The PDK used here is ASAP7 with modified .lib files: the timing, capacitance and power values were changed, while the .lef, .gds and wire RC files are unchanged. All results below are for the modified .lib, and differ from what the original PDK gives.

`config.mk`:
```
export PLATFORM = asap7
export DESIGN_NAME = rs_encoder
export DESIGN_NICKNAME = d
export VERILOG_FILES = /design/src/rtl/rs_pkg.sv /design/src/rtl/gf256_const_mult.sv /design/src/rtl/rs_encoder.sv
export SDC_FILE = /design/constraint.sdc
export NUM_CORES = 1
export LEC_CHECK = 0
export ABC_AREA = 1
export ABC_CLOCK_PERIOD_IN_PS = 2120
export BUFFER_PORTS_ARGS = -buffer_cell BUFx2_ASAP7_75t_R
export CAP_MARGIN = 20
export CORE_MARGIN = 1
export CORE_UTILIZATION = 60
export CORNER = TC
export CTS_BUF_LIST = BUFx16f_ASAP7_75t_R
export CTS_CLUSTER_SIZE = 10
export DETAILED_ROUTE_END_ITERATION = 10
export GPL_TIMING_DRIVEN = 0
export PLACE_DENSITY = 0.75
export SLEW_MARGIN = 0
export SYNTH_ARGS = -nofsm -noshare
export SYNTH_HDL_FRONTEND = slang
export SYNTH_HIERARCHICAL = 1
export SYNTH_MINIMUM_KEEP_SIZE = 0
export SYNTH_SLANG_ARGS = --single-unit
export TC_NLDM_LIB_FILES = /design/modified/asap7sc7p5t_AO_RVT_TT_nldm_211120.lib /design/modified/asap7sc7p5t_INVBUF_RVT_TT_nldm_220122.lib /design/modified/asap7sc7p5t_OA_RVT_TT_nldm_211120.lib /design/modified/asap7sc7p5t_SIMPLE_RVT_TT_nldm_211120.lib /design/modified/asap7sc7p5t_SEQ_RVT_TT_nldm_220123.lib
export TNS_END_PERCENT = 20
```
`constraint.sdc`:
```
# times in ps, capacitances in fF
create_clock -name Clk -period 2120 [get_ports Clk]
set_input_delay 212 -clock Clk [delete_from_list [all_inputs] [get_ports Clk]]
set_output_delay 212 -clock Clk [all_outputs]
set_load 10 [all_outputs]
```
`src/rtl/rs_pkg.sv`:
```
// Shared constants, types and GF(2^8) helper for the RS(204,188) DVB-T encoder.
// The optional per-packet bypass is enabled with the RS_BYPASS_EN macro (see rs_encoder).
package rs_pkg;

    localparam logic [7:0] GF_POLY = 8'h1D;
    localparam int         K_BYTES = 188;
    localparam int         N_BYTES = 204;
    localparam int         NPAR    = 16;

    // Index j holds the coefficient of x^j of g(x) = prod_{i=0..15}(x - alpha^i); the x^16 term is 1.
    localparam logic [7:0] GEN_COEF [NPAR] = '{
        8'h3B, 8'h24, 8'h32, 8'h62, 8'hE5, 8'h29, 8'h41, 8'hA3,
        8'h08, 8'h1E, 8'hD1, 8'h44, 8'hBD, 8'h68, 8'h0D, 8'h3B
    };

    typedef enum logic [0:0] {
        DATA   = 1'b0,
        PARITY = 1'b1
    } state_e;

    function automatic logic [7:0] gf_mul(input logic [7:0] a, input logic [7:0] b);
        logic [7:0] acc;
        logic [7:0] x;
        acc = 8'h00;
        x   = a;
        for (int i = 0; i < 8; i++) begin
            acc = b[i] ? (acc ^ x) : acc;
            x   = x[7] ? ({x[6:0], 1'b0} ^ GF_POLY) : {x[6:0], 1'b0};
        end
        return acc;
    endfunction

endpackage

```
`src/rtl/gf256_const_mult.sv`:
```
// Combinational multiply of a byte by a fixed GF(2^8) constant (poly 0x11D).
module gf256_const_mult
    import rs_pkg::*;
#(
    parameter logic [7:0] COEF = 8'h01
) (
    input  logic [7:0] din_i,
    output logic [7:0] dout_o
);

    assign dout_o = gf_mul(din_i, COEF);

endmodule

```
`src/rtl/rs_encoder.sv`:
```
// Systematic RS(204,188,t=8) encoder: 188 data bytes pass through, then 16 LFSR parity bytes.
// Optional feature macro RS_BYPASS_EN adds a Bypass input that sends a packet through without parity.
module rs_encoder
    import rs_pkg::*;
(
    input  logic       Clk,
    input  logic       Reset,
    input  logic [7:0] Din,
    input  logic       Din_Valid,
    input  logic       Din_Sop,
`ifdef RS_BYPASS_EN
    input  logic       Bypass,
`endif
    output logic       Din_Ready,
    output logic [7:0] Dout,
    output logic       Dout_Valid,
    input  logic       Dout_Ready,
    output logic       Dout_Sop,
    output logic       Dout_Eop,
    output logic       Err_Resync
);

    localparam logic [7:0] LAST_DATA = 8'(K_BYTES - 1);
    localparam logic [7:0] LAST_PAR  = 8'(NPAR - 1);

    state_e     state_q, state_d;
    logic [7:0] count_q, count_d;
    logic [7:0] par_q [NPAR];
    logic [7:0] par_d [NPAR];
    logic [7:0] dout_q, dout_d;
    logic       dout_valid_q, dout_valid_d;
    logic       sop_q, sop_d;
    logic       eop_q, eop_d;
    logic       resync_q, resync_d;
    logic       bypass_q, bypass_d;

    logic       out_free_s, din_ready_s, accept_s, resync_s, first_s, pkt_bypass_s;
    logic [7:0] fb_s;
    logic [7:0] lfsr_base_s [NPAR];
    logic [7:0] lfsr_next_s [NPAR];
    logic [7:0] prod_s      [NPAR];

    assign accept_s = Din_Valid && din_ready_s;
    assign resync_s = accept_s && Din_Sop && (count_q != 8'd0);
    assign first_s  = (count_q == 8'd0) || resync_s;

`ifdef RS_BYPASS_EN
    assign pkt_bypass_s = first_s ? Bypass : bypass_q;
`else
    assign pkt_bypass_s = 1'b0;
`endif

    // A resync restarts the division, so the old remainder is discarded before feedback.
    always_comb begin
        for (int j = 0; j < NPAR; j++) begin
            lfsr_base_s[j] = resync_s ? 8'h00 : par_q[j];
        end
        fb_s = Din ^ lfsr_base_s[NPAR-1];
    end

    for (genvar g = 0; g < NPAR; g++) begin : g_mul
        gf256_const_mult #(.COEF(GEN_COEF[g])) u_mul (
            .din_i  (fb_s),
            .dout_o (prod_s[g])
        );
    end

    // LFSR division step for one accepted message byte.
    always_comb begin
        lfsr_next_s[0] = prod_s[0];
        for (int j = 1; j < NPAR; j++) begin
            lfsr_next_s[j] = lfsr_base_s[j-1] ^ prod_s[j];
        end
    end

    // State and output registers.
    always_ff @(posedge Clk) begin
        if (Reset) begin
            state_q      <= DATA;
            count_q      <= 8'd0;
            par_q        <= '{default: 8'h00};
            dout_q       <= 8'h00;
            dout_valid_q <= 1'b0;
            sop_q        <= 1'b0;
            eop_q        <= 1'b0;
            resync_q     <= 1'b0;
            bypass_q     <= 1'b0;
        end else begin
            state_q      <= state_d;
            count_q      <= count_d;
            par_q        <= par_d;
            dout_q       <= dout_d;
            dout_valid_q <= dout_valid_d;
            sop_q        <= sop_d;
            eop_q        <= eop_d;
            resync_q     <= resync_d;
            bypass_q     <= bypass_d;
        end
    end

    // Next-state logic: message pass-through in DATA, parity drain in PARITY.
    always_comb begin
        state_d      = state_q;
        count_d      = count_q;
        par_d        = par_q;
        dout_d       = dout_q;
        dout_valid_d = dout_valid_q;
        sop_d        = sop_q;
        eop_d        = eop_q;
        resync_d     = 1'b0;
        bypass_d     = (accept_s && first_s) ? pkt_bypass_s : bypass_q;
        case (state_q)
            DATA: begin
                if (accept_s) begin
                    dout_d       = Din;
                    dout_valid_d = 1'b1;
                    sop_d        = first_s;
                    eop_d        = 1'b0;
                    resync_d     = resync_s;
                    for (int j = 0; j < NPAR; j++) begin
                        par_d[j] = pkt_bypass_s ? 8'h00 : lfsr_next_s[j];
                    end
                    if (resync_s) begin
                        count_d = 8'd1;
                    end else if (count_q == LAST_DATA) begin
                        count_d = 8'd0;
                        eop_d   = pkt_bypass_s;
                        state_d = pkt_bypass_s ? DATA : PARITY;
                    end else begin
                        count_d = count_q + 8'd1;
                    end
                end else if (Dout_Ready) begin
                    dout_valid_d = 1'b0;
                    sop_d        = 1'b0;
                    eop_d        = 1'b0;
                end else begin
                    dout_valid_d = dout_valid_q;
                end
            end
            PARITY: begin
                if (out_free_s) begin
                    dout_d       = par_q[NPAR-1];
                    dout_valid_d = 1'b1;
                    sop_d        = 1'b0;
                    par_d[0]     = 8'h00;
                    for (int j = 1; j < NPAR; j++) begin
                        par_d[j] = par_q[j-1];
                    end
                    if (count_q == LAST_PAR) begin
                        count_d = 8'd0;
                        eop_d   = 1'b1;
                        state_d = DATA;
                    end else begin
                        count_d = count_q + 8'd1;
                        eop_d   = 1'b0;
                    end
                end else begin
                    state_d = PARITY;
                end
            end
            default: begin
                state_d = DATA;
                count_d = 8'd0;
            end
        endcase
    end

    // Handshake outputs derived from state and output-slot availability.
    always_comb begin
        out_free_s = !dout_valid_q || Dout_Ready;
        if (state_q == DATA) begin
            din_ready_s = out_free_s;
        end else begin
            din_ready_s = 1'b0;
        end
    end

    assign Din_Ready  = din_ready_s;
    assign Dout       = dout_q;
    assign Dout_Valid = dout_valid_q;
    assign Dout_Sop   = sop_q;
    assign Dout_Eop   = eop_q;
    assign Err_Resync = resync_q;

endmodule

```
`asap7_excerpts/config.mk`:
```
# Excerpt of asap7/config.mk
# A value set with ?= is a default, which the design's own settings replace.
export DONT_USE_CELLS          = *x1p*_ASAP7* *xp*_ASAP7*
export DONT_USE_CELLS          += SDF* ICG*
export IO_PLACER_H             ?= M4
export IO_PLACER_V             ?= M5
export MIN_ROUTING_LAYER       ?= M2
export MIN_CLK_ROUTING_LAYER   ?= M4
export MAX_ROUTING_LAYER       ?= M7
```
`asap7_excerpts/tech.lef`:
```
# Excerpt of asap7/lef/asap7_tech_1x_201209.lef
LAYER M1
  TYPE ROUTING ;
  DIRECTION VERTICAL ;
  PITCH 0.036 ;
  WIDTH 0.018 ;
END M1
LAYER M2
  TYPE ROUTING ;
  DIRECTION HORIZONTAL ;
  WIDTH 0.018 ;
  PITCH 0.045 0.036 ;
END M2
LAYER M3
  TYPE ROUTING ;
  DIRECTION VERTICAL ;
  PITCH 0.036 ;
  WIDTH 0.018 ;
END M3
LAYER M4
  TYPE ROUTING ;
  DIRECTION HORIZONTAL ;
  PITCH 0.048 ;
  WIDTH 0.024 ;
END M4
LAYER M5
  TYPE ROUTING ;
  DIRECTION VERTICAL ;
  PITCH 0.048 ;
  WIDTH 0.024 ;
END M5
LAYER M6
  TYPE ROUTING ;
  DIRECTION HORIZONTAL ;
  PITCH 0.064 ;
  WIDTH 0.032 ;
END M6
LAYER M7
  TYPE ROUTING ;
  DIRECTION VERTICAL ;
  PITCH 0.064 ;
  WIDTH 0.032 ;
  TYPE ROUTING ;
  DIRECTION VERTICAL ;
END M7
# Excerpt of asap7/lef/asap7sc7p5t_28_R_1x_220121a.lef
SITE asap7sc7p5t
  CLASS CORE ;
  SIZE 0.054 BY 0.270 ;
END asap7sc7p5t
```
`asap7_excerpts/setRC.tcl`:
```
# Excerpt of asap7/setRC.tcl
# kohm/um and fF/um, for estimates until the routed wires are extracted.
set_layer_rc -layer M2 -resistance 4.62311E-02 -capacitance 1.84542E-01
set_layer_rc -layer M3 -resistance 3.63251E-02 -capacitance 1.53955E-01
set_layer_rc -layer M4 -resistance 2.03083E-02 -capacitance 1.89434E-01
set_layer_rc -layer M5 -resistance 1.93005E-02 -capacitance 1.71593E-01
set_layer_rc -layer M6 -resistance 1.18619E-02 -capacitance 1.76146E-01
set_layer_rc -layer M7 -resistance 1.25311E-02 -capacitance 1.47030E-01
set_wire_rc -signal -resistance 3.23151E-02 -capacitance 1.73323E-01
set_wire_rc -clock -resistance 5.13971E-02 -capacitance 1.44549E-01
```
`asap7_excerpts/modified/cells.lib`:
```
/* Modified .lib (not the original ASAP7 values) */
/* An excerpt, not the whole library; the values are the modified ones that the flow read. It holds,
   for a selection of cell families, the type with the most total area after synthesis (run 1). It
   also covers part of the worst setup path after synthesis (run 1). Delay tables are given for some
   arcs of that path, cut to the rows and columns near its slews and loads. Of an arc's conditions,
   only those that set its delay on the path are kept. Further tables are examples, with their first
   few index points only. Units and nominal conditions, the same in each file, are given once. Other
   cells, attributes and tables are omitted. */
/* /design/modified/asap7sc7p5t_AO_RVT_TT_nldm_211120.lib (modified) */
library (asap7sc7p5t_AO_RVT_TT_nldm_211120) {
  delay_model : table_lookup;
  capacitive_load_unit (1,ff);
  leakage_power_unit : "1pW";
  time_unit : "1ps";
  voltage_unit : "1V";
  nom_voltage : 0.7;
  lu_table_template (delay_template_7x7_x1) {
    variable_1 : input_net_transition;
    variable_2 : total_output_net_capacitance;
  }
  power_lut_template (power_template_7x7_x1) {
    variable_1 : input_transition_time;
    variable_2 : total_output_net_capacitance;
  }
  cell (AOI21x1_ASAP7_75t_R) {
    area : 0.11664;
    leakage_power () {
      value : 79.9842;
    }
    pin (Y) {
      direction : output;
      function : "(!A1 * !B) + (!A2 * !B)";
      timing () {
        related_pin : "A1";
        timing_sense : negative_unate;
        timing_type : combinational;
        cell_rise (delay_template_7x7_x1) {
          index_1 ("5, 10, 20, 40");
          index_2 ("0.36, 0.72, 1.44, 2.88, 5.76");
          values ( \
            "6.74367, 8.00482, 10.4281, 15.1017, 24.2974", \
            "7.77303, 9.02221, 11.46, 16.1806, 25.4217", \
            "9.30889, 10.8127, 13.5217, 18.2511, 27.5807", \
            "11.5, 13.3394, 16.5613, 22.1941, 31.7811" \
          );
        }
      }
      internal_power () {
        related_pin : "B";
        when : "(!A1 * !A2)";
        rise_power (power_template_7x7_x1) {
          index_1 ("5, 10");
          index_2 ("0.36, 0.72");
          values ( \
            "0.342437, 0.347765", \
            "0.334681, 0.341308" \
          );
        }
      }
    }
    pin (A1) {
      direction : input;
      capacitance : 1.09027;
    }
    pin (A2) {
      direction : input;
      capacitance : 0.944023;
    }
    pin (B) {
      direction : input;
      capacitance : 1.11168;
    }
  }
}
/* /design/modified/asap7sc7p5t_INVBUF_RVT_TT_nldm_220122.lib (modified) */
library (asap7sc7p5t_INVBUF_RVT_TT_nldm_211120) {
  lu_table_template (delay_template_7x7_x1) {
    variable_1 : input_net_transition;
    variable_2 : total_output_net_capacitance;
  }
  cell (BUFx12f_ASAP7_75t_R) {
    area : 0.26244;
    pin (Y) {
      direction : output;
      function : "A";
      timing () {
        related_pin : "A";
        timing_sense : positive_unate;
        timing_type : combinational;
        cell_fall (delay_template_7x7_x1) {
          index_1 ("10, 20");
          index_2 ("5.76, 11.52, 23.04");
          values ( \
            "24.4639, 27.6592, 33.0012", \
            "29.1904, 32.3739, 37.6789" \
          );
        }
      }
    }
    pin (A) {
      direction : input;
      capacitance : 1.80402;
    }
  }
  cell (BUFx2_ASAP7_75t_R) {
    area : 0.0729;
    leakage_power () {
      value : 68.213;
    }
    pin (Y) {
      direction : output;
      function : "A";
    }
    pin (A) {
      direction : input;
      capacitance : 0.411395;
    }
  }
  cell (INVx1_ASAP7_75t_R) {
    area : 0.04374;
    leakage_power () {
      value : 39.3923;
    }
    pin (Y) {
      direction : output;
      function : "!A";
      timing () {
        related_pin : "A";
        timing_sense : negative_unate;
        timing_type : combinational;
        cell_rise (delay_template_7x7_x1) {
          index_1 ("5, 10");
          index_2 ("0.72, 1.44, 2.88");
          values ( \
            "8.15044, 11.6127, 18.3791", \
            "10.2652, 13.7068, 20.4292" \
          );
        }
      }
    }
    pin (A) {
      direction : input;
      capacitance : 0.508341;
    }
  }
}
/* /design/modified/asap7sc7p5t_OA_RVT_TT_nldm_211120.lib (modified) */
library (asap7sc7p5t_OA_RVT_TT_nldm_211120) {
  lu_table_template (delay_template_7x7_x1) {
    variable_1 : input_net_transition;
    variable_2 : total_output_net_capacitance;
  }
  cell (OAI21x1_ASAP7_75t_R) {
    area : 0.11664;
    leakage_power () {
      value : 95.2578;
    }
    pin (Y) {
      direction : output;
      function : "(!A1 * !A2) + (!B)";
      timing () {
        related_pin : "A1";
        timing_sense : negative_unate;
        timing_type : combinational;
        cell_rise (delay_template_7x7_x1) {
          index_1 ("5, 10");
          index_2 ("0.72, 1.44");
          values ( \
            "12.3979, 15.8177", \
            "14.2183, 17.6724" \
          );
        }
      }
    }
    pin (A1) {
      direction : input;
      capacitance : 1.03453;
    }
    pin (A2) {
      direction : input;
      capacitance : 0.885822;
    }
    pin (B) {
      direction : input;
      capacitance : 1.16314;
    }
  }
}
/* /design/modified/asap7sc7p5t_SIMPLE_RVT_TT_nldm_211120.lib (modified) */
library (asap7sc7p5t_SIMPLE_RVT_TT_nldm_211120) {
  lu_table_template (delay_template_7x7_x1) {
    variable_1 : input_net_transition;
    variable_2 : total_output_net_capacitance;
  }
  power_lut_template (power_template_7x7_x1) {
    variable_1 : input_transition_time;
    variable_2 : total_output_net_capacitance;
  }
  cell (AND2x2_ASAP7_75t_R) {
    area : 0.08748;
    leakage_power () {
      value : 110.842;
    }
    pin (Y) {
      direction : output;
      function : "(A * B)";
    }
    pin (A) {
      direction : input;
      capacitance : 0.376994;
    }
    pin (B) {
      direction : input;
      capacitance : 0.410531;
    }
  }
  cell (AND3x1_ASAP7_75t_R) {
    area : 0.08748;
    pin (Y) {
      direction : output;
      function : "(A * B * C)";
      timing () {
        related_pin : "A";
        timing_sense : positive_unate;
        timing_type : combinational;
        cell_rise (delay_template_7x7_x1) {
          index_1 ("10, 20");
          index_2 ("1.44, 2.88");
          values ( \
            "21.623, 26.7384", \
            "23.8278, 28.9936" \
          );
        }
      }
    }
    pin (A) {
      direction : input;
      capacitance : 0.460009;
    }
    pin (B) {
      direction : input;
      capacitance : 0.431352;
    }
    pin (C) {
      direction : input;
      capacitance : 0.430786;
    }
  }
  cell (NAND2x1_ASAP7_75t_R) {
    area : 0.08748;
    leakage_power () {
      value : 73.9008;
    }
    pin (Y) {
      direction : output;
      function : "(!A) + (!B)";
      timing () {
        related_pin : "B";
        timing_sense : negative_unate;
        timing_type : combinational;
        cell_rise (delay_template_7x7_x1) {
          index_1 ("20, 40");
          index_2 ("0.72, 1.44, 2.88, 5.76");
          values ( \
            "14.9054, 18.7935, 25.3697, 38.2484", \
            "19.909, 25.2138, 33.4725, 46.8341" \
          );
        }
      }
    }
    pin (A) {
      direction : input;
      capacitance : 0.990183;
    }
    pin (B) {
      direction : input;
      capacitance : 0.990331;
    }
  }
  cell (NOR2x2_ASAP7_75t_R) {
    area : 0.1458;
    leakage_power () {
      value : 80.4217;
    }
    pin (Y) {
      direction : output;
      function : "(!A * !B)";
      timing () {
        related_pin : "B";
        timing_sense : negative_unate;
        timing_type : combinational;
        cell_fall (delay_template_7x7_x1) {
          index_1 ("5, 10, 20");
          index_2 ("1.44, 2.88");
          values ( \
            "10.3068, 13.6227", \
            "12.4767, 15.8163", \
            "16.0532, 20.3252" \
          );
        }
      }
    }
    pin (A) {
      direction : input;
      capacitance : 1.39017;
    }
    pin (B) {
      direction : input;
      capacitance : 1.4766;
    }
  }
  cell (XNOR2x2_ASAP7_75t_R) {
    area : 0.16038;
    pin (Y) {
      direction : output;
      function : "(A * B) + (!A * !B)";
      timing () {
        related_pin : "A";
        timing_sense : negative_unate;
        timing_type : combinational;
        when : "!B";
        cell_fall (delay_template_7x7_x1) {
          index_1 ("10, 20, 40");
          index_2 ("1.44, 2.88");
          values ( \
            "42.1654, 46.4863", \
            "45.8616, 50.1643", \
            "51.4084, 55.7168" \
          );
        }
      }
    }
    pin (A) {
      direction : input;
      capacitance : 0.933749;
    }
    pin (B) {
      direction : input;
      capacitance : 0.902734;
    }
  }
  cell (XOR2x2_ASAP7_75t_R) {
    area : 0.16038;
    leakage_power () {
      value : 105.29;
    }
    pin (Y) {
      direction : output;
      function : "(A * !B) + (!A * B)";
      internal_power () {
        related_pin : "B";
        when : "!A";
        rise_power (power_template_7x7_x1) {
          index_1 ("5, 10, 20");
          index_2 ("1.44, 2.88");
          values ( \
            "0.283224, 0.292082", \
            "0.279216, 0.288563", \
            "0.275229, 0.283552" \
          );
        }
      }
    }
    pin (A) {
      direction : input;
      capacitance : 0.884004;
    }
    pin (B) {
      direction : input;
      capacitance : 0.93315;
    }
  }
}
/* /design/modified/asap7sc7p5t_SEQ_RVT_TT_nldm_220123.lib (modified) */
library (asap7sc7p5t_SEQ_RVT_TT_nldm_220123) {
  lu_table_template (delay_template_7x7) {
    variable_1 : input_net_transition;
    variable_2 : total_output_net_capacitance;
  }
  power_lut_template (passive_power_template_7x1) {
    variable_1 : input_transition_time;
  }
  cell (DFFHQNx1_ASAP7_75t_R) {
    area : 0.2916;
    leakage_power () {
      value : 190.682;
    }
    pin (QN) {
      direction : output;
      function : "IQN";
      timing () {
        related_pin : "CLK";
        timing_sense : non_unate;
        timing_type : rising_edge;
        cell_rise (delay_template_7x7) {
          index_1 ("5, 10, 20");
          index_2 ("0.72, 1.44");
          values ( \
            "34.6953, 38.3013", \
            "35.9724, 39.5824", \
            "38.3835, 41.9946" \
          );
        }
      }
    }
    pin (CLK) {
      direction : input;
      capacitance : 0.379789;
      internal_power () {
        when : "(!D * !QN)";
        fall_power (passive_power_template_7x1) {
          index_1 ("5, 10");
          values ( \
            "0.797633, 0.792863" \
          );
        }
      }
    }
    pin (D) {
      direction : input;
      capacitance : 0.447058;
    }
    ff (IQN,IQNN) {
      clocked_on : "CLK";
      next_state : "!D";
    }
  }
}
```
(results with the modified .lib)
Yosys cells after proc, flatten, opt, wreduce, memory -nomap -nowiden
Cells that the tools add are included.

Multiplexer cells: 53. Eq/ne operators: 5. Bitwise logic cells: 56. $add $sub $neg: 1. Reductions and logical operators: 11.

Operators by type and width (number): XOR 8 bit (47); two-way mux 128 bit (2); case mux 128 bit (2 select lines) (1); two-way mux 8 bit (23); two-way mux 5 bit (7); case mux 8 bit (2 select lines) (2); inverter 4 bit (7); two-way mux 1 bit (14); adder 8 x 1 -> 8 bit (second input constant) (1); equality test 8 x 4 -> 1 bit (second input constant) (1); equality test 8 bit (second input constant) (1); logical NOT 8 bit (1); case mux 1 bit (2 select lines) (4); nonzero test 8 bit (1); AND reduction 2 bit (2); logical AND 1 bit (3); != test 3 bit (second input constant) (1); OR reduction 3 bit (1); logical OR 1 bit (2); != test 2 x 1 -> 1 bit (second input constant) (1); != test 2 bit (second input constant) (1); inverter 1 bit (2); logical NOT 1 bit (1).

Input port bits: 13. Output and inout bits: 13. Bits in registers: 149.

Depth between registers and ports, before layout
Gate-level depths: netlist (run 1).

Depth after elaboration: 26. Gate-level depth with buffers: 21. Depth with buffers taken out: 17.

Modules after synthesis
Netlist (run 1), hierarchy kept.

By module, submodules not included: rs_encoder (sequential area each 43.448 µm², cells an instance 1367, instances 1, area each 152.346 µm²); gf256_const_mult at g_mul[0].u_mul ... (sequential area each 0.000 µm², cells an instance 53, instances 2, area each 5.992 µm²); gf256_const_mult at g_mul[7].u_mul ... (sequential area each 0.000 µm², cells an instance 42, instances 2, area each 5.365 µm²); gf256_const_mult at g_mul[4].u_mul (sequential area each 0.000 µm², cells an instance 91, instances 1, area each 10.585 µm²); gf256_const_mult at g_mul[12].u_mul (sequential area each 0.000 µm², cells an instance 80, instances 1, area each 8.996 µm²); gf256_const_mult at g_mul[10].u_mul (sequential area each 0.000 µm², cells an instance 66, instances 1, area each 7.421 µm²); gf256_const_mult at g_mul[3].u_mul (sequential area each 0.000 µm², cells an instance 54, instances 1, area each 6.401 µm²); gf256_const_mult at g_mul[13].u_mul (sequential area each 0.000 µm², cells an instance 55, instances 1, area each 6.386 µm²); gf256_const_mult at g_mul[2].u_mul (sequential area each 0.000 µm², cells an instance 45, instances 1, area each 6.284 µm²); gf256_const_mult at g_mul[1].u_mul (sequential area each 0.000 µm², cells an instance 55, instances 1, area each 5.861 µm²); gf256_const_mult at g_mul[14].u_mul (sequential area each 0.000 µm², cells an instance 42, instances 1, area each 5.147 µm²); gf256_const_mult at g_mul[11].u_mul (sequential area each 0.000 µm², cells an instance 30, instances 1, area each 3.820 µm²); gf256_const_mult at g_mul[5].u_mul (sequential area each 0.000 µm², cells an instance 17, instances 1, area each 2.843 µm²); gf256_const_mult at g_mul[6].u_mul (sequential area each 0.000 µm², cells an instance 14, instances 1, area each 2.362 µm²); gf256_const_mult at g_mul[8].u_mul (sequential area each 0.000 µm², cells an instance 11, instances 1, area each 1.560 µm²).

Worst setup path after synthesis (run 1)
OpenSTA, ideal clock, no wires.

Path type: input -> register. Start: input Din_Valid. End: register par_q[88] in the netlist's numbering. Arrival time: 818.6 ps. Setup slack: 1286.6 ps. Stages: 18. Cells stage by stage: BUFx3 AND3x1 BUFx6f BUFx12f BUFx12f AOI21x1 XOR2x1 BUFx12f XNOR2x2 NAND2x1 AOI21x1 NOR2x2 AND3x1 NOR2x2 AND2x2 INVx1 AOI21x1 AOI21x1.

RTL lines: start: declaration (line rs_encoder.sv:9) `input logic Din_Valid,`; end signal: assignment (line rs_encoder.sv:91) `par_q <= par_d;`; end: declaration (line rs_encoder.sv:28) `logic [7:0] par_q [NPAR];`.

Use of the excerpt's cells after synthesis (run 1)
Instances and area: AOI21x1 (number 421, area 49.105 µm²); DFFHQNx1 (number 149, area 43.448 µm²); XOR2x2 (number 147, area 23.576 µm²); NAND2x1 (number 266, area 23.270 µm²); AND2x2 (number 188, area 16.446 µm²); INVx1 (number 274, area 11.985 µm²); XNOR2x2 (number 34, area 5.453 µm²); BUFx2 (number 69, area 5.030 µm²); BUFx12f (number 14, area 3.674 µm²); NOR2x2 (number 22, area 3.208 µm²); AND3x1 (number 29, area 2.537 µm²); OAI21x1 (number 21, area 2.449 µm²); types not in the excerpt (22) (number 483, area 52.546 µm²); all cells (number 2117, area 242.728 µm²).

Cell delays on the worst setup path before layout (run 1)
OpenSTA, ideal clock, no wires.

Path type: input -> register. Input arrival: 212.0 ps.

Arc by arc: BUFx3 (pins A -> Y, edge in and out fall -> fall, input slew 0.0 ps, fanout 10, load capacitance 4.43 fF, cell delay 25.9 ps, arrival at the output 237.9 ps); AND3x1 (pins C -> Y, edge in and out fall -> fall, input slew 19.8 ps, fanout 1, load capacitance 0.93 fF, cell delay 16.9 ps, arrival at the output 254.8 ps); BUFx6f (pins A -> Y, edge in and out fall -> fall, input slew 7.9 ps, fanout 7, load capacitance 5.15 fF, cell delay 25.3 ps, arrival at the output 280.1 ps); BUFx12f (pins A -> Y, edge in and out fall -> fall, input slew 14.2 ps, fanout 10, load capacitance 15.31 fF, cell delay 31.4 ps, arrival at the output 311.5 ps); BUFx12f (pins A -> Y, edge in and out fall -> fall, input slew 19.8 ps, fanout 10, load capacitance 10.90 fF, cell delay 31.9 ps, arrival at the output 343.4 ps); AOI21x1 (pins A1 -> Y, edge in and out fall -> rise, input slew 16.1 ps, fanout 1, load capacitance 1.46 fF, cell delay 12.8 ps, arrival at the output 356.2 ps); XOR2x1 (pins A -> Y, edge in and out rise -> rise, input slew 19.5 ps, fanout 35, load capacitance 37.90 fF, cell delay 198.5 ps, arrival at the output 554.7 ps); BUFx12f (pins A -> Y, edge in and out rise -> rise, input slew 387.3 ps, fanout 10, load capacitance 9.43 fF, cell delay 79.3 ps, arrival at the output 634.0 ps); XNOR2x2 (pins A -> Y, edge in and out rise -> fall, input slew 30.0 ps, fanout 2, load capacitance 1.98 fF, cell delay 50.2 ps, arrival at the output 684.3 ps); NAND2x1 (pins B -> Y, edge in and out fall -> rise, input slew 20.3 ps, fanout 3, load capacitance 1.90 fF, cell delay 21.0 ps, arrival at the output 705.3 ps); AOI21x1 (pins A2 -> Y, edge in and out rise -> fall, input slew 29.9 ps, fanout 1, load capacitance 1.39 fF, cell delay 12.2 ps, arrival at the output 717.5 ps); NOR2x2 (pins A -> Y, edge in and out fall -> rise, input slew 17.6 ps, fanout 2, load capacitance 1.57 fF, cell delay 17.7 ps, arrival at the output 735.2 ps); AND3x1 (pins A -> Y, edge in and out rise -> rise, input slew 19.3 ps, fanout 1, load capacitance 1.48 fF, cell delay 23.8 ps, arrival at the output 759.0 ps); NOR2x2 (pins B -> Y, edge in and out rise -> fall, input slew 15.4 ps, fanout 1, load capacitance 0.41 fF, cell delay 11.7 ps, arrival at the output 770.6 ps); AND2x2 (pins B -> Y, edge in and out fall -> fall, input slew 12.5 ps, fanout 2, load capacitance 1.46 fF, cell delay 17.3 ps, arrival at the output 788.0 ps); INVx1 (pins A -> Y, edge in and out fall -> rise, input slew 8.2 ps, fanout 1, load capacitance 1.08 fF, cell delay 11.2 ps, arrival at the output 799.2 ps); AOI21x1 (pins A1 -> Y, edge in and out rise -> fall, input slew 14.5 ps, fanout 1, load capacitance 1.09 fF, cell delay 9.8 ps, arrival at the output 809.0 ps); AOI21x1 (pins A1 -> Y, edge in and out fall -> rise, input slew 19.3 ps, fanout 1, load capacitance 0.45 fF, cell delay 9.6 ps, arrival at the output 818.6 ps).

Arrival time: 818.6 ps. Data required time: 2105.2 ps. Setup slack: 1286.6 ps.

(results with the modified .lib)
==> run summary, run 1 <==
========================================================================================
Run status                                                                  finished, final reports clean
DRC violations left                                                                    0
Worst path slowest cell                                                     XOR2x2_ASAP7_75t_R
Setup repair after global routing missed its margin                                false
Number of detailed-routing iterations run before antenna repair                        4
Warnings from Yosys                                                                   48
Standard cell core area                                                         400 um^2
Count of H-tree levels built during CTS                                                4
Number of top-level pins                                                              26
WP data required                                                                 2183 ps
Post-layout net count                                                               2180
Dominant delay contributor by cell family on the critical path              buffers and inverters
Antenna diode instance count                                                           0
Class of the most critical hold timing path                                   reg -> reg
Distinct cells, synth                                                                 34
Synthesized net count                                                               2130
Routed length per placed instance                                                1.94 um
Final worst setup slack                                                          1319 ps
Number of nets with antenna violations after detailed routing                          0
Final setup vio count                                                                  0
Power Dens Cells                                                            4090 nW/um^2
Endpoints failing hold                                                                 0
Die area                                                                        489 um^2
Main area contributors after synthesis                                      AOI21x1_ASAP7_75t_R 20%, DFFHQNx1_ASAP7_75t_R 18%, XOR2x2_ASAP7_75t_R 9.7%, NAND2x1_ASAP7_75t_R 9.6%, AND2x2_ASAP7_75t_R 6.8%
Most prevalent standard cell on the critical path                           AOI21x1_ASAP7_75t_R
Max Slew Vio Count                                                                     0
CP startpoint kind                                                          primary input
Util after Layout                                                                  64.2%
Count of port buffers added during placement                                          23
Cell types with the highest counts after synthesis                          421 x AOI21x1_ASAP7_75t_R, 274 x INVx1_ASAP7_75t_R, 266 x NAND2x1_ASAP7_75t_R
Instance area at placement                                                      249 um^2
CTS tree                                                                           built
Number of global-route vias before repair                                          15400
Reported max-cap violation count                                                       0
Row count                                                                             74
Maximum number of pins on one net before global-route repair                          42
Total length of routed wires                                                     4.51 mm
Simple-gate share of the synthesized area                                          21.6%
Cell with the most instances after synthesis                                AOI21x1_ASAP7_75t_R
Die boundary height                                                              22.1 um
Count of buffering cells on the critical path with inverters included                  7
Non-Filler Cell Area, Final                                                     257 um^2
Slowest stage delay, CP                                                           132 ps
GR Overflow Total                                                                      0
Yosys top cell by area                                                      AOI21x1_ASAP7_75t_R
Number of buffers created by CTS                                                      17
Sink Count                                                                           149
Per-instance average area after synthesis                                     0.115 um^2
Die extent in x                                                                  22.1 um
Global-route usage over all layers                                                 11.6%
Latest clock arrival within the worst-skew pair                                    78 ps
Final critical path time including I/O delays and setup                           801 ps
GPL Wtd Cong                                                                       0.553
Initial cell density of the core                                                   60.6%
Critical Path Fanout Max                                                              32
Adder-cell area share of the yosys netlist                                            0%
Area growth, synth to finish                                                       5.87%
Deepest clock path buffer count                                                        2
Post-placement cell count                                                           2292
Fill cell total of the finished layout                                              2163
Standby leakage power                                                             129 nW
Transition time at the pin with the least slew margin                             295 ps
Post-synthesis instance area                                                    243 um^2
Complex-gate fraction of the synthesized area                                      29.9%
Multi-input gate area in the final layout                                       168 um^2
Post-route clock skew                                                            6.57 ps
Arrival time of the worst setup path                                              864 ps
Proportion of netlist area held by the largest area contributor                    20.2%
Maximum vdd ir drop                                                            0.00133 V
Clock transition at the registers of the reported paths                            15 ps
Number of hold-repair buffers added at the cts stage                                   0
Violation count after the first detailed-route iteration                             242
Final Power                                                                      1.05 mW
Critical Path Sink Type                                                        flip-flop
Non-filler instance count after layout                                              2327
XOR/XNOR share of the synthesized area                                             17.7%
Register bit total from synthesis                                                    149
Hold Slack                                                                       46.6 ps
Fin Setup TNS                                                                       0 ps
Worst setup slack before clock tree synthesis                                    1232 ps
FFs w/ async S/R, synth                                                               0%
Detailed-route via count                                                           16200
Register Area                                                                  43.4 um^2
Dominant combinational cell family by area after synthesis                  compound AO/OA/AOI/OAI gates
Seq/Total Area, Yosys                                                              17.9%
Worst relative slew slack                                                          7.70%
Resized Gates After CTS                                                                0
Wire length of the first global-routing pass                                     7.36 mm
Category of the most critical setup path                                       in -> reg
Cell chosen for the clock root                                              BUFx16f_ASAP7_75t_R
Half-perimeter wire length of the detailed placement result                      3.36 mm
Maximum clock frequency                                                         1.25 GHz
DR vias/cell                                                                        6.94
Post-CTS Setup Repair Bufs                                                             0
Portion of the clock cycle consumed by the worst path in the final layout          37.8%
Number of instances in the synthesized netlist                                      2117
Share of post-route cells with drive strength above 1                              31.8%
Primary flip-flop cell chosen by synthesis mapping                          DFFHQNx1_ASAP7_75t_R
Cell breakdown of the critical path                                         BUFx2 -> INVx1 -> NAND2x1 -> AND3x1 -> BUFx6f -> BUFx12f -> BUFx12f -> AOI21x1 -> XOR2x2 -> BUFx6f -> XOR2x1 -> NAND2x1 -> AND3x4 -> NOR2x2 -> XOR2x1 -> AND2x2 -> INVx1 -> AOI21x1 -> AOI21x1
========================================================================================
final timing paths:
check | startpoint | cells after the start | slack [ps] | endpoint
max | Dout_Ready | 19 | 1319 | par_q[94]$_SDFFE_PP0P_
max reg2reg | Dout_Valid$_SDFFE_PP0P_ | 18 | 1443 | par_q[94]$_SDFFE_PP0P_
min | count_q[1]$_SDFFE_PP0P_ | 1 | 47 | count_q[1]$_SDFFE_PP0P_
min reg2reg | count_q[1]$_SDFFE_PP0P_ | 1 | 47 | count_q[1]$_SDFFE_PP0P_
sequential cells by signal, summed over array words and instances, names as in the netlist:
| name | count |
|---|---|
| count_q | 8 |
| Dout_Valid | 1 |
| state_q | 1 |
| Dout_Sop | 1 |
| Err_Resync | 1 |
| Dout_Eop | 1 |
| Dout | 8 |
| par_q | 128 |
layer usage:
metal	track usage, %	vias up	wire length, um	part of all wire, %
M1	-	6597	-	-
M2	26.9	8950	1790	40
M3	25.5	564	2400	53
M4	1.55	40	272	6.0
M5	1.86	0	46	1.0
M6	0	0	0	0
M7	0	-	0	0
final cells by class:
type,instances,area share [%]
multi-input cells,1487,65.3
clock buffers,17,2.12
plain buffers,139,6.00
inverters,342,6.23
repair buffers,31,1.38
well taps,148,1.68
flip-flops and latches,149,16.9
clock inverters,14,0.363
report_power, final:
group | total (mW) | leakage (nW) | internal, mW | switching, mW
clock network | 0.140 | 5.06 | 0.107 | 0.0330
registers | 0.170 | 28.0 | 0.157 | 0.0137
logic | 0.741 | 96.0 | 0.431 | 0.310
total | 1.05 | 129 | 0.694 | 0.357
worst reg2reg max path: cells and delay by family, from the launching register on:
family                 cells  stage delay, ps
XOR/XNOR                   3             193
buffers and inverters      6             238
flip-flops                 1              44
AND/OR/NAND/NOR            6             159
AO/OA/AOI/OAI              3              33
cells by family (layout without fill, tap and decap cells):
kind of cell,count (synthesis),after routing
simple gates,565,565
flops,149,149
compound gates,662,662
buf+inv,481,543
xor+xnor,260,260
placed cells by master, fill, tap and decap left out, types with 3 or more instances in the layout:
| cell type | instances |
|---|---|
| AOI21x1_ASAP7_75t_R | 421 |
| INVx1_ASAP7_75t_R | 277 |
| NAND2x1_ASAP7_75t_R | 266 |
| AND2x2_ASAP7_75t_R | 188 |
| AO21x1_ASAP7_75t_R | 176 |
| DFFHQNx1_ASAP7_75t_R | 149 |
| XOR2x2_ASAP7_75t_R | 147 |
| BUFx2_ASAP7_75t_R | 92 |
| INVx2_ASAP7_75t_R | 71 |
| XOR2x1_ASAP7_75t_R | 65 |
| NOR2x1_ASAP7_75t_R | 34 |
| XNOR2x2_ASAP7_75t_R | 34 |
| BUFx6f_ASAP7_75t_R | 32 |
| AND3x1_ASAP7_75t_R | 29 |
| BUFx3_ASAP7_75t_R | 23 |
| NOR2x2_ASAP7_75t_R | 22 |
| OAI21x1_ASAP7_75t_R | 21 |
| BUFx16f_ASAP7_75t_R | 20 |
| AOI22x1_ASAP7_75t_R | 15 |
| BUFx12f_ASAP7_75t_R | 14 |
| XNOR2x1_ASAP7_75t_R | 14 |
| OA21x2_ASAP7_75t_R | 11 |
| NAND2x2_ASAP7_75t_R | 9 |
| AO32x1_ASAP7_75t_R | 8 |
| AOI211x1_ASAP7_75t_R | 6 |
| AND2x4_ASAP7_75t_R | 6 |
| INVx3_ASAP7_75t_R | 5 |
| NAND3x1_ASAP7_75t_R | 5 |
| BUFx4f_ASAP7_75t_R | 4 |
| AND3x2_ASAP7_75t_R | 4 |
| AO21x2_ASAP7_75t_R | 3 |
(Power assumes the default switching activity.)
==> run 2: changes to the inputs <==
ABC_AREA = 0   (was 1)
ABC_CLOCK_PERIOD_IN_PS = 716   (was 2120)
CORE_UTILIZATION = 58   (was 60)
PLACE_DENSITY = 0.76   (was 0.75)
clock period = 716 ps   (was 2120 ps; I/O delays follow)
(results with the modified .lib)
==> run summary, run 2 <==
========================================================================================
Distinct cells, synth                                                                 27   -21%
Cell with the most instances after synthesis                                XNOR2x2_ASAP7_75t_R
Row count                                                                             63   -15%
Yosys top cell by area                                                      DFFHQNx1_ASAP7_75t_R
Worst path slowest cell                                                     XNOR2x2_ASAP7_75t_R
Share of post-route cells with drive strength above 1                              38.0%   +6.3 points
Worst-case register-to-register setup slack                                        34 ps   -1408 ps
Number of top-level pins                                                              26   unchanged
Proportion of netlist area held by the largest area contributor                    25.5%   +5.3 points
Register bit total from synthesis                                                    149   unchanged
Violation count after the first detailed-route iteration                             238   -1.7%
Slowest stage delay, CP                                                           142 ps   +10 ps
Arrival time of the worst setup path                                              745 ps   -120 ps
Reported max-cap violation count                                                       0   unchanged
Per-instance average area after synthesis                                     0.138 um^2   +20%
Critical Path Fanout Max                                                              35   +9.4%
Category of the most critical setup path                                      reg -> reg
Hold Path Sink                                                              Dout_Eop$_SDFFE_PP0P_
Launching point of the worst reg2reg path                                   count_q[0]$_SDFFE_PP0P_
DR vias/cell                                                                        7.41   +6.8%
Endpoints failing hold                                                                 0   unchanged
Transition time at the pin with the least slew margin                             293 ps   -2.67 ps
Primary flip-flop cell chosen by synthesis mapping                          DFFHQNx1_ASAP7_75t_R
Die boundary height                                                              19.1 um   -13%
R2r worst-path depth                                                                  13   -5
Wire length of the first global-routing pass                                     5.07 mm   -31%
Final critical path time including I/O delays and setup                           682 ps
M3 track utilization from global routing                                           23.3%   -2.2 points
Number of hold-repair buffers added at the cts stage                                   0   unchanged
Max Slew Vio Count                                                                     0   unchanged
Critical R2R Capture                                                        par_q[45]$_SDFFE_PP0P_
Final setup vio count                                                                  0   unchanged
Synthesized net count                                                               1251   -41%
Sink Count                                                                           149   unchanged
Standard cell core area                                                         291 um^2   -27%
Hold Slack                                                                       38.4 ps   -8.20 ps
Worst relative slew slack                                                          8.53%   +0.83 points
GR M4 Demand/Resource                                                              1.68%   +0.13 points
Warnings from Yosys                                                                   48   unchanged
Seq/Total Area, Yosys                                                              25.5%   +7.6 points
Clock transition at the registers of the reported paths                            15 ps   about the same
Critical Path Sink Type                                                        flip-flop
Most frequent cells in the layout                                           260 x XNOR2x2_ASAP7_75t_R, 251 x AO21x1_ASAP7_75t_R, 149 x DFFHQNx1_ASAP7_75t_R
Die area                                                                        367 um^2   -25%
Maximum clock frequency                                                         1.47 GHz
M2 routed wirelength after detailed routing                                      1.25 mm   -30%
Count of buffering cells on the critical path with inverters included                  3   -4
Count of port buffers added during placement                                          24   +4.3%
Maximum number of pins on one net before global-route repair                          44   +4.8%
Routed length per placed instance                                                2.25 um   +16%
Portion of the clock cycle consumed by the worst path in the final layout          95.2%
Worst Hold Launch                                                             Dout_Ready
GPL Wtd Cong                                                                       0.558   +0.92%
Count of H-tree levels built during CTS                                                4   unchanged
Antenna diode instance count                                                           0   unchanged
Cell types with the highest counts after synthesis                          260 x XNOR2x2_ASAP7_75t_R, 251 x AO21x1_ASAP7_75t_R, 149 x DFFHQNx1_ASAP7_75t_R
Deepest clock path buffer count                                                        2   unchanged
Number of detailed-routing iterations run before antenna repair                        4   unchanged
Global-route usage over all layers                                                 10.8%   -0.80 points
GR Overflow Total                                                                      0   unchanged
Hold-critical path depth                                                               3   +2
Detailed-route via count                                                           10500   -35%
GRT M2 Usage                                                                       25.2%   -1.7 points
Post-synthesis instance area                                                    170 um^2   -30%
Cell breakdown of the critical path                                         BUFx3 -> AND4x1 -> AOI21x1 -> BUFx3 -> BUFx2 -> AO21x1 -> XNOR2x2 -> XNOR2x1 -> XNOR2x2 -> XNOR2x2 -> NAND2x1 -> XNOR2x2 -> AOI21x1
Initial cell density of the core                                                   58.6%   -2.1 points
Number of instances in the synthesized netlist                                      1238   -42%
Run status                                                                  finished, final reports clean
CP startpoint kind                                                             flip-flop
Resized Gates After CTS                                                                0   unchanged
Number of buffers created by CTS                                                      17   unchanged
Setup repair after global routing missed its margin                                false
Class of the most critical hold timing path                                    in -> reg
Fill cell total of the finished layout                                              1468   -32%
Busiest layer in global routing                                                       M2
M3 WL post-DR                                                                    1.67 mm   -30%
Half-perimeter wire length of the detailed placement result                      2.13 mm   -37%
Register with the most flip-flops                                                  par_q
Dominant delay contributor by cell family on the critical path              XOR/XNOR gates
Number of nets with antenna violations after detailed routing                          0   unchanged
Post-CTS Setup Repair Bufs                                                             0   unchanged
Cell chosen for the clock root                                              BUFx16f_ASAP7_75t_R
Latest clock arrival within the worst-skew pair                                    77 ps   about the same
WP data required                                                                  779 ps   -1404 ps
Post-layout net count                                                               1296   -41%
Die extent in x                                                                  19.1 um   -13%
M4 wire length                                                                    229 um   -16%
Total length of routed wires                                                     3.20 mm   -29%
Area growth, synth to finish                                                       7.27%
Post-route clock skew                                                            7.38 ps   +0.802 ps
CTS tree                                                                           built
Most prevalent standard cell on the critical path                           XNOR2x2_ASAP7_75t_R
DRC violations left                                                                    0   unchanged
Commonest non-fill, non-tap cell in the layout                              XNOR2x2_ASAP7_75t_R
FFs w/ async S/R, synth                                                               0%   unchanged
Main area contributors after synthesis                                      DFFHQNx1_ASAP7_75t_R 25%, XNOR2x2_ASAP7_75t_R 24%, AO21x1_ASAP7_75t_R 13%, AOI21x1_ASAP7_75t_R 8.6%, NAND2x1_ASAP7_75t_R 6.9%
Number of global-route vias before repair                                           9993   -35%
Number of flip-flops under the largest register name                                 128   unchanged
========================================================================================
## run 2: final cells by class
class	count	area (um^2)	area share (%)
Inverter	29	1.34	0.733
Timing Repair Buffer	26	2.39	1.31
Sequential cell	149	43.4	23.8
Tap cell	126	3.67	2.01
Multi-Input combinational cell	961	118	64.7
Clock buffer	17	5.45	2.98
Clock inverter	13	0.875	0.478
Buffer	99	7.33	4.01
## run 2: worst max-delay path by stage
stage	startpoint	endpoint	slack, ps	depth (start not counted)
after floorplan	Dout_Ready	par_q[117]$_SDFFE_PP0P_	119	12
after global placement	Dout_Ready	par_q[117]$_SDFFE_PP0P_	-1	13
after detailed placement	Dout_Ready	par_q[45]$_SDFFE_PP0P_	-7	13
after CTS	count_q[0]$_SDFFE_PP0P_	par_q[45]$_SDFFE_PP0P_	32	13
after global routing	count_q[0]$_SDFFE_PP0P_	par_q[45]$_SDFFE_PP0P_	15	13
final	count_q[0]$_SDFFE_PP0P_	par_q[45]$_SDFFE_PP0P_	34	13
## run 2: cell families (layout without fill, tap and decap cells)
family	Yosys count	in the layout	synth area share, %
buf+inv	128	184	5.09
flops	149	149	25.5
compound gates	411	411	24.1
simple gates	166	166	8.61
xor+xnor	384	384	36.8
## run 2: per-stage QoR
stage / setup TNS, ps / cells / utilization (%) / setup slack (ps) / area (um^2)
after detailed placement: -26.6 / 1388 / 60.4 / -7.40 / 176
after CTS: 0 / 1418 / 62.6 / 32.4 / 182
after floorplan: 0 / 1238 / - / 119 / 170
after global routing: 0 / 1420 / 62.8 / 15.0 / 183
final: 0 / 1420 / 62.8 / 34.3 / 183
after global placement: -1.93 / 1388 / 60.4 / -1.27 / 176
## run 2: layer usage
layer	share of wire, %	vias to the layer above
M7	0	-
M6	0	0
M5	1.6	0
M3	52	483
M1	-	4050
M4	7.2	54
M2	39	5937
## run 2: worst reg2reg max path, delay by kind of cell, from the launching register on
family	cells	stage delay (ps)
and+or+nand+nor	2	47
buffers and inverters	3	145
xor gates and xnor gates	5	381
DFF	1	36
AOI/OAI and AO/OA	3	58
Power of run 2 is not shown: default switching activity piles up to over one toggle a cycle in this logic, so the estimate is an artifact.
==> run 3: changes to the inputs <==
CORE_UTILIZATION = 57   (was 58)
CTS_BUF_LIST = not set   (was BUFx16f_ASAP7_75t_R)
PLACE_DENSITY = 0.75   (was 0.76)
SETUP_SLACK_MARGIN = 20.0   (was not set)
SYNTH_HIERARCHICAL = not set   (was 1)
SYNTH_MINIMUM_KEEP_SIZE = not set   (was 0)
(results with the modified .lib)
==> run summary, run 3 <==
========================================================================================
CTS tree                                                                           built
Startpoint of the most critical setup path                                  count_q[2]$_SDFFE_PP0P_
Complex-gate fraction of the synthesized area                                      18.9%   -5.1 points
Post-CTS Setup Repair Bufs                                                             0   unchanged
Violation count after the first detailed-route iteration                             239   +0.42%
Final setup vio count                                                                  0   unchanged
Transition time at the pin with the least slew margin                             104 ps   -189 ps
Global-route usage over all layers                                                 12.6%   +1.8 points
Endpoints failing hold                                                                 0   unchanged
Portion of the clock cycle consumed by the worst path in the final layout          84.2%   -11 points
Area growth, synth to finish                                                       6.99%
Most frequent cells in the layout                                           201 x BUFx2_ASAP7_75t_R, 176 x XNOR2x2_ASAP7_75t_R, 154 x NAND2x1_ASAP7_75t_R
XOR/XNOR share of the synthesized area                                             24.4%   -12 points
Die extent in x                                                                  18.4 um   -3.9%
Count of H-tree levels built during CTS                                                4   unchanged
Primary flip-flop cell chosen by synthesis mapping                          DFFHQNx1_ASAP7_75t_R
Seq/Total Area, Yosys                                                              28.3%   +2.8 points
Maximum number of pins on one net before global-route repair                          17   -61%
Arrival time of the worst setup path                                              708 ps   -37 ps
Row count                                                                             60   -4.8%
Die boundary height                                                              18.4 um   -3.9%
Routed length per placed instance                                                2.63 um   +17%
Maximum clock frequency                                                         1.66 GHz   +13%
WP data required                                                                  821 ps   +42 ps
Cell chosen for the clock root                                              BUFx4_ASAP7_75t_R
Proportion of netlist area held by the largest area contributor                    28.3%   +2.8 points
Simple-gate share of the synthesized area                                          18.0%   +9.4 points
Critical Path Sink Type                                                        flip-flop
Antenna diode instance count                                                           0   unchanged
Run status                                                                  finished, final reports clean
Post-route clock skew                                                            8.32 ps   +0.945 ps
Dominant combinational cell family by area after synthesis                  XOR/XNOR gates
Class of the most critical hold timing path                                    in -> reg
DRC violations left                                                                    0   unchanged
Number of flip-flops under the largest register name                                 128   unchanged
GR Overflow Total                                                                      0   unchanged
Worst Hold Launch                                                                  Reset
Critical Path Fanout Max                                                              10   -71%
Number of buffers created by CTS                                                      17   unchanged
Main area contributors after synthesis                                      DFFHQNx1_ASAP7_75t_R 28%, XNOR2x2_ASAP7_75t_R 18%, NAND2x1_ASAP7_75t_R 8.8%, BUFx2_ASAP7_75t_R 8.4%, OA211x2_ASAP7_75t_R 8.1%
Standard cell core area                                                         265 um^2   -9.0%
Commonest non-fill, non-tap cell in the layout                              BUFx2_ASAP7_75t_R
Post-synthesis instance area                                                    153 um^2   -10%
M4 wire length                                                                    418 um   +83%
Adder-cell area share of the yosys netlist                                            0%   unchanged
Cell types with the highest counts after synthesis                          176 x BUFx2_ASAP7_75t_R, 176 x XNOR2x2_ASAP7_75t_R, 154 x NAND2x1_ASAP7_75t_R
Number of hold-repair buffers added at the cts stage                                   1   +1
M2 routed wirelength after detailed routing                                      1.35 mm   +8.3%
Initial cell density of the core                                                   57.9%   -0.69 points
Detailed-route via count                                                           10500   +0.21%
Max Slew Vio Count                                                                     0   unchanged
DR vias/cell                                                                        7.77   +4.9%
Wire length of the first global-routing pass                                     5.21 mm   +2.8%
Number of nets with antenna violations after detailed routing                          0   unchanged
Total length of routed wires                                                     3.57 mm   +12%
CP startpoint kind                                                             flip-flop
Share of post-route cells with drive strength above 1                              53.0%   +15 points
Clock transition at the registers of the reported paths                            24 ps   +9 ps
Reported max-cap violation count                                                       0   unchanged
Number of instances in the synthesized netlist                                      1180   -4.7%
Category of the most critical setup path                                      reg -> reg
GPL Wtd Cong                                                                       0.620   +11%
Register bit total from synthesis                                                    149   unchanged
Die area                                                                        339 um^2   -7.6%
Post-layout net count                                                               1237   -4.6%
Worst relative slew slack                                                          67.6%   +59 points
Register with the most flip-flops                                                  par_q
Final critical path time including I/O delays and setup                           603 ps   -78.6 ps
Deepest clock path buffer count                                                        2   unchanged
FFs w/ async S/R, synth                                                               0%   unchanged
Number of global-route vias before repair                                           9070   -9.2%
Setup repair after global routing missed its margin                                false
Count of port buffers added during placement                                          24   unchanged
Number of detailed-routing iterations run before antenna repair                        4   unchanged
Fin Setup TNS                                                                       0 ps   unchanged
Resized Gates After CTS                                                                0   unchanged
Synthesized net count                                                               1193   -4.6%
Launching point of the worst reg2reg path                                   count_q[2]$_SDFFE_PP0P_
Warnings from Yosys                                                                    1   -98%
Number of top-level pins                                                              26   unchanged
Sink Count                                                                           149   unchanged
M3 WL post-DR                                                                    1.72 mm   +2.8%
Per-instance average area after synthesis                                     0.130 um^2   -5.6%
Distinct cells, synth                                                                 27   unchanged
Latest clock arrival within the worst-skew pair                                   114 ps   +36 ps
Yosys top cell by area                                                      DFFHQNx1_ASAP7_75t_R
Half-perimeter wire length of the detailed placement result                      2.57 mm   +21%
========================================================================================
[run 3: final timing paths]
kind | end | slack (ps) | cells after the start
max reg2reg | par_q[54]$_SDFFE_PP0P_ | 113 | 14
max | par_q[54]$_SDFFE_PP0P_ | 113 | 14
min reg2reg | Dout[6]$_SDFFE_PP0P_ | 42 | 1
min | count_q[6]$_SDFFE_PP0P_ | 5 | 3
[run 3: worst max-delay path, stage by stage, from the launching register on]
cell                  delay [ps]
DFFHQNx1_ASAP7_75t_R          38
BUFx2_ASAP7_75t_R             35
AND4x1_ASAP7_75t_R            32
AOI21x1_ASAP7_75t_R           12
BUFx2_ASAP7_75t_R             45
AO21x1_ASAP7_75t_R            24
XOR2x2_ASAP7_75t_R            69
XNOR2x2_ASAP7_75t_R           59
BUFx3_ASAP7_75t_R             44
XOR2x2_ASAP7_75t_R            58
XNOR2x2_ASAP7_75t_R           46
NAND2x1_ASAP7_75t_R           14
XNOR2x2_ASAP7_75t_R           45
OA211x2_ASAP7_75t_R           36
BUFx2_ASAP7_75t_R             27
[run 3: layout make-up]
class	count	area, um^2
Buffer	186	14.0
Clock buffer	18	3.48
Clock inverter	14	1.91
Fill cell	1416	101
Inverter	42	1.84
Multi-Input combinational cell	803	94.1
Sequential cell	149	43.4
Tap cell	120	3.50
Timing Repair Buffer	25	1.82
[run 3: per-stage QoR]
stage | utilization, % | instances | worst slack (ps) | hold slack, ps | instance area (um^2)
global placement | 59.8 | 1324 | 91.0 | 42.1 | 159
floorplan | - | 1180 | 151 | 40.7 | 153
detailed placement | 59.8 | 1324 | 87.0 | 41.8 | 159
CTS | 61.9 | 1357 | 119 | 5.50 | 164
global route | 61.9 | 1357 | 103 | 1.08 | 164
finish | 61.9 | 1357 | 113 | 5.02 | 164
[run 3: metal layers]
metal / global-route usage [%] / share of wire, % / vias to the layer above
M7: 0 / 0 / -
M6: 0 / 0.028 / 0
M5: 2.52 / 2.2 / 4
M4: 3.11 / 12 / 71
M3: 25.0 / 48 / 676
M2: 30.8 / 38 / 5924
M1: - / - / 3871
[run 3: cells by family after synthesis]
| family | after synthesis |
|---|---|
| AOI/OAI and AO/OA | 260 |
| and+or+nand+nor | 310 |
| xor gates and xnor gates | 233 |
| buffers and inverters | 228 |
| DFF | 149 |
Power of run 3 is left out for the same reason.
